--- src/rtl/updown_cmd_arbiter.sv ---
// updown_cmd_arbiter
// Command sequencer and two-port round-robin arbiter for a shared up/down
// counter. Each requester hands over a (direction, step-count) command via
// valid/ready. The granted command drives cnt_en/cnt_mode for exactly the
// requested number of clocks, then a one-cycle done pulse reports back to
// the owning requester.
//
// Ports
//   clk                  sole clock, rising edge
//   rst                  asynchronous active-high reset
//   req0_valid/dir/len   requester 0 command (dir: 1 = up, 0 = down)
//   req0_ready           requester 0 command accepted this cycle
//   req1_*               same, for requester 1
//   abort                synchronous abort of the running command
//   cnt_en               counter advances one step on each clk edge where high
//   cnt_mode             counter direction (1 = up)
//   busy                 command in progress (state != IDLE)
//   owner                requester index of the current or last command
//   done                 one-cycle completion pulse
//   done_id              requester index for done
//   done_abort           qualifies done: the command was aborted
module updown_cmd_arbiter #(
  parameter int LEN_W = 4
) (
  input  logic             clk,
  input  logic             rst,
  input  logic             req0_valid,
  input  logic             req0_dir,
  input  logic [LEN_W-1:0] req0_len,
  output logic             req0_ready,
  input  logic             req1_valid,
  input  logic             req1_dir,
  input  logic [LEN_W-1:0] req1_len,
  output logic             req1_ready,
  input  logic             abort,
  output logic             cnt_en,
  output logic             cnt_mode,
  output logic             busy,
  output logic             owner,
  output logic             done,
  output logic             done_id,
  output logic             done_abort
);

  typedef enum logic [1:0] {
    IDLE = 2'd0,
    RUN  = 2'd1,
    DONE = 2'd2
  } state_t;

  state_t           state_r;
  logic [LEN_W-1:0] rem_r;
  logic             prio_r;
  logic             owner_r;
  logic             mode_r;
  logic             done_r;
  logic             done_id_r;
  logic             done_abort_r;

  logic             gnt_valid_s;
  logic             gnt_id_s;
  logic             gnt_dir_s;
  logic [LEN_W-1:0] gnt_len_s;

  // Round-robin pick in IDLE: prio only breaks ties when both are valid.
  always_comb begin
    gnt_valid_s = 1'b0;
    gnt_id_s    = prio_r;
    if (state_r == IDLE) begin
      if (req0_valid && req1_valid) begin
        gnt_valid_s = 1'b1;
        gnt_id_s    = prio_r;
      end else if (req0_valid) begin
        gnt_valid_s = 1'b1;
        gnt_id_s    = 1'b0;
      end else if (req1_valid) begin
        gnt_valid_s = 1'b1;
        gnt_id_s    = 1'b1;
      end else begin
        gnt_valid_s = 1'b0;
        gnt_id_s    = prio_r;
      end
    end else begin
      gnt_valid_s = 1'b0;
      gnt_id_s    = prio_r;
    end
  end

  // Payload mux for the granted requester.
  always_comb begin
    if (gnt_id_s) begin
      gnt_dir_s = req1_dir;
      gnt_len_s = req1_len;
    end else begin
      gnt_dir_s = req0_dir;
      gnt_len_s = req0_len;
    end
  end

  assign req0_ready = gnt_valid_s & ~gnt_id_s;
  assign req1_ready = gnt_valid_s &  gnt_id_s;

  // Abort must suppress the step in the same cycle, so cnt_en is gated
  // combinationally; the state register's async reset drops it instantly.
  assign cnt_en     = (state_r == RUN) & ~abort;
  assign cnt_mode   = mode_r;
  assign busy       = (state_r != IDLE);
  assign owner      = owner_r;
  assign done       = done_r;
  assign done_id    = done_id_r;
  assign done_abort = done_abort_r;

  // Sequencer FSM with registered status outputs.
  always_ff @(posedge clk or posedge rst) begin
    if (rst) begin
      state_r      <= IDLE;
      rem_r        <= '0;
      prio_r       <= 1'b0;
      owner_r      <= 1'b0;
      mode_r       <= 1'b1;
      done_r       <= 1'b0;
      done_id_r    <= 1'b0;
      done_abort_r <= 1'b0;
    end else begin
      case (state_r)
        IDLE: begin
          done_r       <= 1'b0;
          done_abort_r <= 1'b0;
          if (gnt_valid_s) begin
            owner_r <= gnt_id_s;
            rem_r   <= gnt_len_s;
            if (gnt_len_s != '0) begin
              mode_r  <= gnt_dir_s;
              state_r <= RUN;
            end else begin
              // No-op command: report completion straight away.
              state_r   <= DONE;
              done_r    <= 1'b1;
              done_id_r <= gnt_id_s;
            end
          end else begin
            state_r <= IDLE;
          end
        end
        RUN: begin
          if (abort) begin
            state_r      <= DONE;
            done_r       <= 1'b1;
            done_id_r    <= owner_r;
            done_abort_r <= 1'b1;
          end else begin
            rem_r <= rem_r - LEN_W'(1);
            // Exit on rem = 1 so rem never wraps below zero.
            if (rem_r == LEN_W'(1)) begin
              state_r   <= DONE;
              done_r    <= 1'b1;
              done_id_r <= owner_r;
            end else begin
              state_r <= RUN;
            end
          end
        end
        DONE: begin
          done_r       <= 1'b0;
          done_abort_r <= 1'b0;
          prio_r       <= ~owner_r;
          state_r      <= IDLE;
        end
        default: begin
          done_r       <= 1'b0;
          done_abort_r <= 1'b0;
          state_r      <= IDLE;
        end
      endcase
    end
  end

endmodule

--- config.mk ---
export PLATFORM = ihp-sg13g2
export DESIGN_NAME = updown_cmd_arbiter
export DESIGN_NICKNAME = d
export VERILOG_FILES = /design/src/rtl/updown_cmd_arbiter.sv
export SDC_FILE = /design/constraint.sdc
export NUM_CORES = 1
export LEC_CHECK = 0
export ABC_AREA = 1
export ABC_CLOCK_PERIOD_IN_PS = 3350
export BUFFER_PORTS_ARGS = -buffer_cell sg13g2_buf_2
export CAP_MARGIN = 20
export CORE_MARGIN = 25
export CORE_UTILIZATION = 30
export DETAILED_ROUTE_END_ITERATION = 16
export PLACE_DENSITY = 0.51
export SLEW_MARGIN = 15
export SYNTH_ARGS = -nofsm -noshare
export SYNTH_HDL_FRONTEND = slang
export SYNTH_SLANG_ARGS = --single-unit
--- constraint.sdc ---
create_clock -name clk -period 3.35 [get_ports clk]
set_input_delay 0.5025 -clock clk [delete_from_list [all_inputs] [get_ports clk]]
set_output_delay 0.5025 -clock clk [all_outputs]
set_load 0.01 [all_outputs]
### Word-level counts from Yosys, hierarchy flattened

Cells that the tools add are included.

| operators by class | value |
|---|---|
| add/sub/neg operators | 1 |
| equality and inequality tests | 8 |
| multiplexer cells | 30 |
| bitwise operators | 6 |
| reduce and logical (&&, ||, !) cells | 9 |

Operator list:

| cell | count |
|---|---|
| $mux 1 | 19 |
| $mux 4 | 3 |
| $mux 2 | 4 |
| $ne 2x2->1 const B | 4 |
| $pmux 4 s2 | 1 |
| $reduce_and 3->1 | 2 |
| $eq 4x1->1 const B | 1 |
| $pmux 1 s2 | 2 |
| $pmux 2 s2 | 1 |
| $reduce_and 4->1 | 1 |
| $reduce_bool 2->1 | 2 |
| $reduce_bool 4->1 | 1 |
| $sub 4x1->4 const B | 1 |
| $and 1x1->1 | 3 |
| $ne 3x2->1 const B | 1 |
| $not 1->1 | 3 |
| $eq 2x1->1 const B | 1 |
| $eq 2x2->1 const B | 1 |
| $logic_not 2->1 | 1 |
| $reduce_and 2->1 | 1 |
| $logic_and 1x1->1 | 1 |

| word-level totals | value |
|---|---|
| bits in registers | 12 |
| input port bits | 15 |
| output and inout bits | 9 |
| logic and storage cells | 62 |

### Longest topological paths before layout

Gate-level depths: netlist of the first run.

| logic depth | value |
|---|---|
| depth in word-level cells | 9 |
| gate-level depth with buffers | 12 |

### Least setup slack after synthesis of the first run

OpenSTA, ideal clock, no wires.

| timing path | value |
|---|---|
| path type | in2out |
| start | in req1_valid |
| end | out req1_ready |
| data arrival time | 0.913 ns |
| required time | 2.847 ns |
| slack | 1.935 ns |
| cell stages on the path | 4 |
| path through | nand2_1 -> nand3_1 -> inv_1 -> nor2_1 |

| between the ends | value |
|---|---|
| longest elaborated chain between the ends | 5 |
| elaborated cells between the ends (all ways) | 10 |

RTL lines:

| item | RTL line | text |
|---|---|---|
| start, declared | 31 | `input logic req1_valid,` |
| $mux 1 | 76 | `end else if (req1_valid) begin` |
| $mux 1 | 73 | `end else if (req0_valid) begin` |
| $mux 1 | 70 | `if (req0_valid && req1_valid) begin` |
| $mux 1 | 69 | `if (state_r == IDLE) begin` |
| $and 1x1->1 * | 101 | `assign req1_ready = gnt_valid_s & gnt_id_s;` |
| end, declared | 34 | `output logic req1_ready,` |

Mark *: on every way between the ends. The rest lies on a longest branch, timed or not.

### Worst setup path after layout of the first run

Same ends and word-level chain as after synthesis.

==> results.md, run 1 <==
- Gpl congestion: 0.487
- Cell taking the most area after synthesis: dfrbpq_1
- Pin count of the biggest net entering global routing: 9
- First-pass GRT wire length: 3970 um
- Wl on Metal2: 1670 um
- Worst path required time: 2850 ps
- Synthesized area: 1240 sq um
- Critical path data arrival time: 1080 ps
- Setup CP Type: in -> out
- CTS sink cnt: 12
- Worst path max stage delay: 230 ps
- Grt total ovfl: 0
- Post-synthesis net count: 107
- Port Buffer Count: 23
- Max Clk Rate: 632 MHz
- Hold WC Path Type: reg -> reg
- Number of max-cap violations: 0
- Pleak: 153 nW
- Routed len/inst: 22.0 um
- Vias per cell: 5.20
- FF-to-FF path depth: 11
- I/O pin cnt: 24
- Chip height: 114 um
- Crit-path slowest cell: nand3_1
- Crit end category: output pin
- Commonest non-fill, non-tap cell in the layout: buf_2
- GR Util Metal2: 0.0761
- # fillers: 263
- Final nets: 136
- Detailed router's first-iteration violation count: 31
- Initial Utilization: 0.321
- CP cell instances: buf_2 -> nand2_1 -> nand3_1 -> inv_1 -> nor2_1 -> buf_2
- Metal3 Track Usage GR: 0.0414
- Tmin final: 1580 ps
- Initial antenna violation count: 0
- Synth top area cells: dfrbpq_1 47%, nand2_1 9.4%, o21ai_1 8.8%
- DRT antenna net count: 0
- TNS Setup: 0 ps
- IR drop worst, VDD: 1800 uV
- Power Density: 412 nW/um^2
- Vias in the first global route: 668
- Top cell type's share of synthesized area: 0.474
- Synth Warn #: 1
- Clk root buf: buf_2
- Number of distinct library cells after synthesis: 14
- Outcome: completed
- Post-synthesis register bit count: 12
- Post_cts resized: 0
- CTS Hold Bufs: 0
- Hold path cells: 2
- Die W: 114 um
- Mapped Avg Cell Area: 13.5 sq um
- Metal4 Track Usage GR: 0
- Final wirelength: 2620 um
- Seq/Total Area, Yosys: 0.474
- Total CTS buffers: 3
- Critical path's most frequent cell: buf_2
- Metal4 wire len: 0 um
- Post-DP HPWL: 2250 um
- Post-CTS Setup Inserts: 0
- Metal3 routed WL: 943 um
- Final Core Density: 0.384
- # rows: 16
- RSZ-0062 raised after global routing: false
- DRT Pass-1 Iters: 3
- Final Hold Viols: 0
- Slew of the pin with the lowest slew margin: 258 ps
- Later-pin clock latency in the skew report: 160 ps
- Share of cells above drive strength 1: 0.311
- CP max FO: 7
- Worst rel slew slack: 0.897
- Setup violators final: 0
- H-tree depth: 1
- CP delay by family, top: simple AND/OR/NAND/NOR gates
- WP depth: 6
- Mapped Cells: 92
- Core ar.: 3860 sq um
- Commonest cells after routing, fill and taps aside: 26 x buf_2, 16 x nand2_1, 15 x inv_1
- Die Area: 13,100 sq um
- Pins over their fanout limit: 0
- Grt peak-use layer: Metal2
- Tcrit/Tclk final: 0.472
- Final clock skew: 0.433 ps
- N_taps: 0
- DR vias: 619
- Worst-path clk slew: 70 ps
- CP Launch Type: primary input
- Ant. Diodes: 0
- Syn-to-layout area delta: 19.6%
- Residual DRC: 0
- CTS max path bufs: 2
- TritonCTS clock tree: built
- Gr usage total: 0.0283
- CP bufs+invs: 3
- Max Slew Vio Count: 0
[power breakdown]
part	switching (mW)	internal [mW]
Combinational	0.160	0.0947
Sequential	0.0242	0.286
Clock	0.0285	0.0180
[layout make-up]
cell class	instances	area, sq um	area share
Clock buffer	3	27.2	0.0183
Multi-Input combinational cell	64	564	0.380
Sequential cell	12	588	0.396
Inverter	16	88.9	0.0599
Timing Repair Buffer	24	216	0.145
[tightest hold or removal path, delay by kind of cell, from the launching register on]
kind             cells  cell delay [ps]
flip-flops           1              200
AND/OR/NAND/NOR      2               70
[stage by stage]
step	instances	hold WS [ps]	area (sq um)	power, mW	setup WS, ps
CTS	119	301	1480	0.621	1760
global route	119	315	1480	0.663	1720
detailed placement	116	281	1460	0.575	1770
floorplan	92	276	1240	0.489	1930
global placement	116	279	1460	0.573	1790
finish	119	299	1480	0.612	1770
[registers in the layout, indices dropped and copies added, names as in the netlist]
register	count
cnt_mode	1
done_abort	1
state_r	2
rem_r	4
owner	1
done	1
prio_r	1
done_id	1
[final timing paths]
path	slack [ps]	endpoint	start
worst min register to register	300	done_id$_DFFE_PP0P_	done_id$_DFFE_PP0P_
worst max register to register	2070	done_id$_DFFE_PP0P_	state_r[1]$_DFF_PP0_
worst min-delay path	300	done_id$_DFFE_PP0P_	done_id$_DFFE_PP0P_
worst max-delay path	1770	req1_ready	req1_valid
max in group asynchronous	2430	owner$_DFFE_PP0P_	rst
min in group asynchronous	630	rem_r[2]$_DFFE_PP0P_	rst
[Yosys cell counts (all sizes together)]
master  count
dfrbpq     12
nor2b       1
nand3       7
a21oi       7
a21o        2
nor3        1
nand2      22
inv        16
nor2       11
nand2b      1
o21ai      12
[per-layer routing]
layer / vias to the layer above / share of wire
Metal5: - / 0
Metal4: 0 / 0
Metal3: 0 / 0.36
Metal2: 263 / 0.64
Metal1: 356 / -
[cell families (layout without fill, tap and decap cells)]
group                  count (synthesis)  in the layout  share of synthesized area
DFF                                   12             12                      0.474
buffers and inverters                 16             43                     0.0716
AOI/OAI and AO/OA                     21             21                      0.159
and+or+nand+nor                       43             43                      0.295
Power figures use the tool's default switching activity.
==> run 2: changes to the inputs <==
ABC_AREA = 0   (was 1)
ABC_CLOCK_PERIOD_IN_PS = 1600   (was 3350)
PLACE_DENSITY = 0.5   (was 0.51)
clock period = 1.6 ns   (was 3.35 ns; I/O delays follow)
==> run 2 against run 1 <==
Against the previous run:
- utilization down 0.70 points
- via count up 23%
- largest power group unchanged
- routed wire length up 22%
- clock power up 110%
- clock skew up 3.4 ps
- critical path depth down 2
- non-clock buffer count up 1
- synthesized area up 15%
==> results.md, run 2 <==
- Outcome: completed
- Placed Cells: 121
- Synth top area cells: dfrbpq_1 41%, o21ai_1 8.3%, nor2_1 4.1%
- Final wirelength: 3200 um
- H-tree depth: 1
- Metal3 routed WL: 1590 um
- Critical path launch point: state_r[0]$_DFF_PP0_
- # fillers: 308
- Post-CTS Setup Inserts: 0
- Max Slew Vio Count: 0
- Commonest cells in the netlist: 13 x o21ai_1, 12 x dfrbpq_1, 10 x inv_1
- Max FFs per register: 4
- Worst-path clk slew: 70 ps
- Seq/Total Area, Yosys: 0.412
- Initial antenna violation count: 0
- IR drop worst, VDD: 2170 uV
- Wl on Metal2: 1590 um
- Biggest regs: rem_r: 4 flops, state_r: 2 flops
- TritonCTS clock tree: built
- Post-synthesis register bit count: 12
- Synth Warn #: 1
- Syn-to-layout area delta: 15.9%
- Final clock skew: 3.82 ps
- Chip height: 119 um
- Setup WS post-layout: 411 ps
- Post_cts resized: 0
- Commonest cells after routing, fill and taps aside: 26 x buf_2, 13 x o21ai_1, 12 x dfrbpq_1
- Mapped Cells: 97
- Cell taking the most area after synthesis: dfrbpq_1
- Final Core Density: 0.377
- Top cell type's share of synthesized area: 0.412
- Post-synthesis net count: 112
- Routed len/inst: 25.8 um
- Number of distinct library cells after synthesis: 26
- Min-Delay Startpoint: abort
- Number of max-cap violations: 0
- Slew of the pin with the lowest slew margin: 344 ps
- Initial Utilization: 0.326
- Share of cells above drive strength 1: 0.274
- First-pass GRT wire length: 5000 um
- Core ar.: 4380 sq um
- CTS Hold Bufs: 0
- Crit end category: output pin
- Die W: 119 um
- Clock share of power: 0.071
- Tcrit/Tclk final: 0.743
- Ant. Diodes: 0
- Critical path data arrival time: 950 ps
- Hold WC Path Type: in -> reg
- Final Non-Filler Cells: 124
- CTS sink cnt: 12
- Final nets: 141
- RSZ-0062 raised after global routing: false
- Synthesized area: 1430 sq um
- Pin count of the biggest net entering global routing: 8
- CP max FO: 6
- CP Launch Type: register
- # rows: 17
- Port Buffer Count: 23
- CTS max path bufs: 2
- Post-DP HPWL: 2690 um
- TNS Setup: 0 ps
- Reg power frac: 0.504
- I/O pin cnt: 24
- Vias in the first global route: 767
- Psw: 466 uW
- Pleak: 174 nW
- Final Hold Viols: 0
- Pins over their fanout limit: 0
- Commonest non-fill, non-tap cell in the layout: buf_2
- Top FF cell, synth: dfrbpq_1
- N_taps: 0
- Most common cell in the netlist: o21ai_1
- Vias per cell: 6.15
- DR vias: 762
- Die Area: 14,100 sq um
- Sw Share: 0.342
- Gpl congestion: 0.534
- Gr usage total: 0.0324
- Residual DRC: 0
- Later-pin clock latency in the skew report: 170 ps
- Pre-CTS setup slack: 416 ps
- P_int: 897 uW
- Grt total ovfl: 0
- Biggest register: rem_r
- DRT Pass-1 Iters: 4
- Reg2reg start: state_r[0]$_DFF_PP0_
- Detailed router's first-iteration violation count: 47
- Tmin final: 1190 ps
- Clk root buf: buf_2
- Max Clk Rate: 841 MHz
- Setup CP Type: reg -> out
- Setup violators final: 0
- Power Density: 825 nW/um^2
- Mapped Avg Cell Area: 14.7 sq um
- Worst hold slack: 265 ps
- DRT antenna net count: 0
- Worst path required time: 1360 ps
- Total CTS buffers: 3
- Metal4 wire len: 18 um
- Combinational power share: 0.425
- Worst rel slew slack: 0.863
[run 2: cell type report]
type / instances / area, sq um / area share
repair buffers: 25 / 223 / 0.135
clock buffers: 3 / 27.2 / 0.0165
multi-input cells: 74 / 760 / 0.460
flip-flops and latches: 12 / 588 / 0.356
inverters: 10 / 54.4 / 0.0329
[run 2: final timing paths]
path / cells past startpoint / to / slack [ps]
max reg2reg: 5 / done_id$_DFFE_PP0P_ / 430
min reg2reg: 2 / done_abort$_DFFE_PP0P_ / 320
min: 3 / done_abort$_DFFE_PP0P_ / 270
min in group asynchronous: 2 / done$_DFFE_PP0P_ / 390
max: 4 / cnt_en / 410
max in group asynchronous: 3 / rem_r[2]$_DFFE_PP0P_ / 950
[run 2: logic make-up after synthesis]
family / after synthesis / synth area share
buf+inv: 11 / 0.0547
simple gates: 44 / 0.295
compound gates: 27 / 0.200
flops: 12 / 0.412
mux: 3 / 0.0382
[run 2: critical path, cell delays in order, from the launching register on]
cell      delay (ps)
dfrbpq_1         260
nor2b_1          250
nand2b_2         140
inv_1             50
buf_2             80
[run 2: through the flow]
| stage | instance area [sq um] | total power [mW] |
|---|---|---|
| finish | 1650 | 1.36 |
| global route | 1650 | 1.46 |
| CTS | 1650 | 1.37 |
| detailed placement | 1630 | 1.28 |
| global placement | 1630 | 1.28 |
| floorplan | 1430 | 1.10 |
[run 2: power groups by stage]
stage,Combinational (mW),Sequential [mW],Clock (mW)
global route,0.652,0.704,0.107
floorplan,0.422,0.681,0
CTS,0.588,0.688,0.0988
detailed placement,0.586,0.694,0
global placement,0.580,0.697,0
finish,0.579,0.687,0.0969
[run 2: metal layers]
layer | track usage | share of wire
Metal5 | 0 | 0
Metal4 | 0 | 0.0056
Metal2 | 0.0794 | 0.50
Metal3 | 0.0530 | 0.50
==> run 3: changes to the inputs <==
ABC_CLOCK_PERIOD_IN_PS = 1000   (was 1600)
PLACE_DENSITY = 0.52   (was 0.5)
clock period = 1 ns   (was 1.6 ns; I/O delays follow)
==> run 3 against run 2 <==
Against the previous run:
- the flow now finishes with violations (negative setup slack)
- clock power is 63% higher
- global-route usage up 0.24 points
- non-clock buffer count increased by 35
- first-iteration DRC count is 45% higher
- hold slack lost 97 ps
- worst setup slack worse by 440 ps
- register-to-register slack worse by 460 ps
- clock skew up 4.4 ps
- die area is the same
- final area increased by 21%
- largest cell class unchanged
- largest power group is now combinational logic
==> results.md, run 3 (synthesis results as in run 2) <==
- Area occupied by registers: 591 sq um
- # rows: 17
- Worst path max stage delay: 230 ps
- Area of the multi-input gates: 782 sq um
- Tmin final: 1030 ps
- Slew of the pin with the lowest slew margin: 210 ps
- Setup crit end: cnt_mode$_DFFE_PP1P_
- Placed Cells: 150
- Final wirelength: 3460 um
- Worst path required time: 1060 ps
- Number of max-cap violations: 0
- H-tree depth: 1
- Grt peak-use layer: Metal2
- Sw Share: 0.335
- Ant. Diodes: 0
- CP cell instances: or3_1 -> a21o_2 -> buf_2 -> buf_8 -> nand3b_1 -> o21ai_1 -> mux2_1
- Pwr Total: 2.49 mW
- Max Clk Rate: 968 MHz
- Reg2reg start: state_r[0]$_DFF_PP0_
- Final Core Density: 0.457
- Pleak: 156 nW
- Wl on Metal2: 1840 um
- Pins over their fanout limit: 0
- Die Area: 14,100 sq um
- Post-DP HPWL: 2860 um
- FF-to-FF End: cnt_mode$_DFFE_PP1P_
- Final nets: 176
- Pin count of the biggest net entering global routing: 8
- Gpl congestion: 0.510
- TritonCTS clock tree: built
- Biggest regs: rem_r: 4 flops, state_r: 2 flops
- N_taps: 0
- Critical path launch point: state_r[0]$_DFF_PP0_
- Psw: 834 uW
- Commonest cells after routing, fill and taps aside: 30 x buf_2, 29 x buf_1, 13 x o21ai_1
- Vias per cell: 5.62
- Grt total ovfl: 0
- Clk root buf: buf_2
- Port Buffer Count: 23
- # fillers: 293
- FF-to-FF path depth: 7
- Residual DRC: 0
- Final Non-Filler Cells: 159
- DRT antenna net count: 0
- CTS sink cnt: 12
- Max Slew Vio Count: 0
- Metal4 Track Usage GR: 0
- Later-pin clock latency in the skew report: 170 ps
- Setup violators final: 7
- Share of cells above drive strength 1: 0.308
- Reg power frac: 0.441
- RSZ-0062 raised after global routing: true
- Crit end category: register
- Clock share of power: 0.064
- Power Density: 1240 nW/um^2
- P_int: 1.66 mW
- Hold WC Path Type: in -> reg
- R2r setup slk: -30 ps
- Final Hold Viols: 0
- Crit-path slowest cell: dfrbpq_2
- Die W: 119 um
- Metal3 routed WL: 1590 um
- CTS Hold Bufs: 0
- Metal3 Track Usage GR: 0.0589
- Vias in the first global route: 935
- Commonest non-fill, non-tap cell in the layout: buf_2
- Total CTS buffers: 3
- Max FFs per register: 4
- Routed len/inst: 21.8 um
- CP max FO: 6
- First-pass GRT wire length: 5520 um
- Tcrit/Tclk final: 1.03
- CP Launch Type: register
- I/O pin cnt: 24
- Worst hold slack: 168 ps
- CTS max path bufs: 2
- Biggest register: rem_r
- Worst-path clk slew: 70 ps
- Hold path cells: 3
- DRT Pass-1 Iters: 4
- IR drop worst, VDD: 8580 uV
- Setup WS post-layout: -32.9 ps
- Final clock skew: 8.26 ps
- Core ar.: 4380 sq um
- Gr usage total: 0.0348
- Failing checks: negative setup slack
- Initial Utilization: 0.326
- DR vias: 893
- Combinational power share: 0.495
- Setup CP Type: reg -> reg
- Outcome: finished with violations
- Worst rel slew slack: 0.916
- Metal4 wire len: 34 um
- Initial antenna violation count: 0
- Syn-to-layout area delta: 40.3%
- Chip height: 119 um
- GR Util Metal2: 0.0828
- Detailed router's first-iteration violation count: 68
- Critical path data arrival time: 1090 ps
[run 3: cell count changes in the layout (fill, tap and decap cells not counted), moves of 2 or more]
cell	previous run	this run
nor3_1	5	3
buf_2	26	30
dfrbpq_1	12	10
dfrbpq_2	0	2
buf_1	2	29
nor3_2	1	3
buf_8	0	3
[run 3: power groups by stage]
stage	combinational [mW]	sequential [mW]	clock, mW
2_1_floorplan	0.675	1.09	0
3_3_place_gp	1.08	1.11	0
3_5_place_dp	1.09	1.10	0
4_1_cts	1.13	1.10	0.164
5_1_grt	1.37	1.12	0.182
6_report	1.23	1.10	0.158
[run 3: worst max-delay path, delay by kind of cell (launching register included)]
family                 cells  cell delay, ps
buffers and inverters      2             160
flip-flops                 1             230
AND/OR/NAND/NOR            2             200
multiplexers               1             110
AO/OA/AOI/OAI              2             210
[run 3: cell type report]
type,count,share of cell area
Clock buffer,3,0.0136
Timing Repair Buffer,60,0.270
Multi-Input combinational cell,74,0.391
Sequential cell,12,0.296
Inverter,10,0.0299
[run 3: metrics by stage]
stage          instance area, sq um  TNS [ps]  worst slack (ps)
3_3_place_gp                   1850      -149             -39.0
2_1_floorplan                  1430         0              2.63
3_5_place_dp                   1850      -214             -60.6
5_1_grt                        2000      -922              -117
6_report                       2000      -148             -32.9
4_1_cts                        1890     -30.6             -16.2
[run 3: repair_timing]
action                                 in CTS  in global routing
setup buffers                               1                  5
gates resized for setup                     5                 11
setup endpoints to repair                  12                 12
pin swaps                                   6                  5
endpoints found under the hold margin       0                  0
[run 3: how the worst min path moves through the flow]
stage / from / endpoint
global route: abort / done_abort$_DFFE_PP0P_
finish: abort / done_abort$_DFFE_PP0P_
global placement: done_abort$_DFFE_PP0P_ / done_abort$_DFFE_PP0P_
floorplan: abort / done_abort$_DFFE_PP0P_
detailed placement: done_abort$_DFFE_PP0P_ / done_abort$_DFFE_PP0P_
CTS: abort / done_abort$_DFFE_PP0P_
[run 3: metal layers]
layer / share of wire / vias to the layer above
Metal1: - / 480
Metal2: 0.53 / 405
Metal3: 0.46 / 8
Metal4: 0.0098 / 0
Metal5: 0 / -
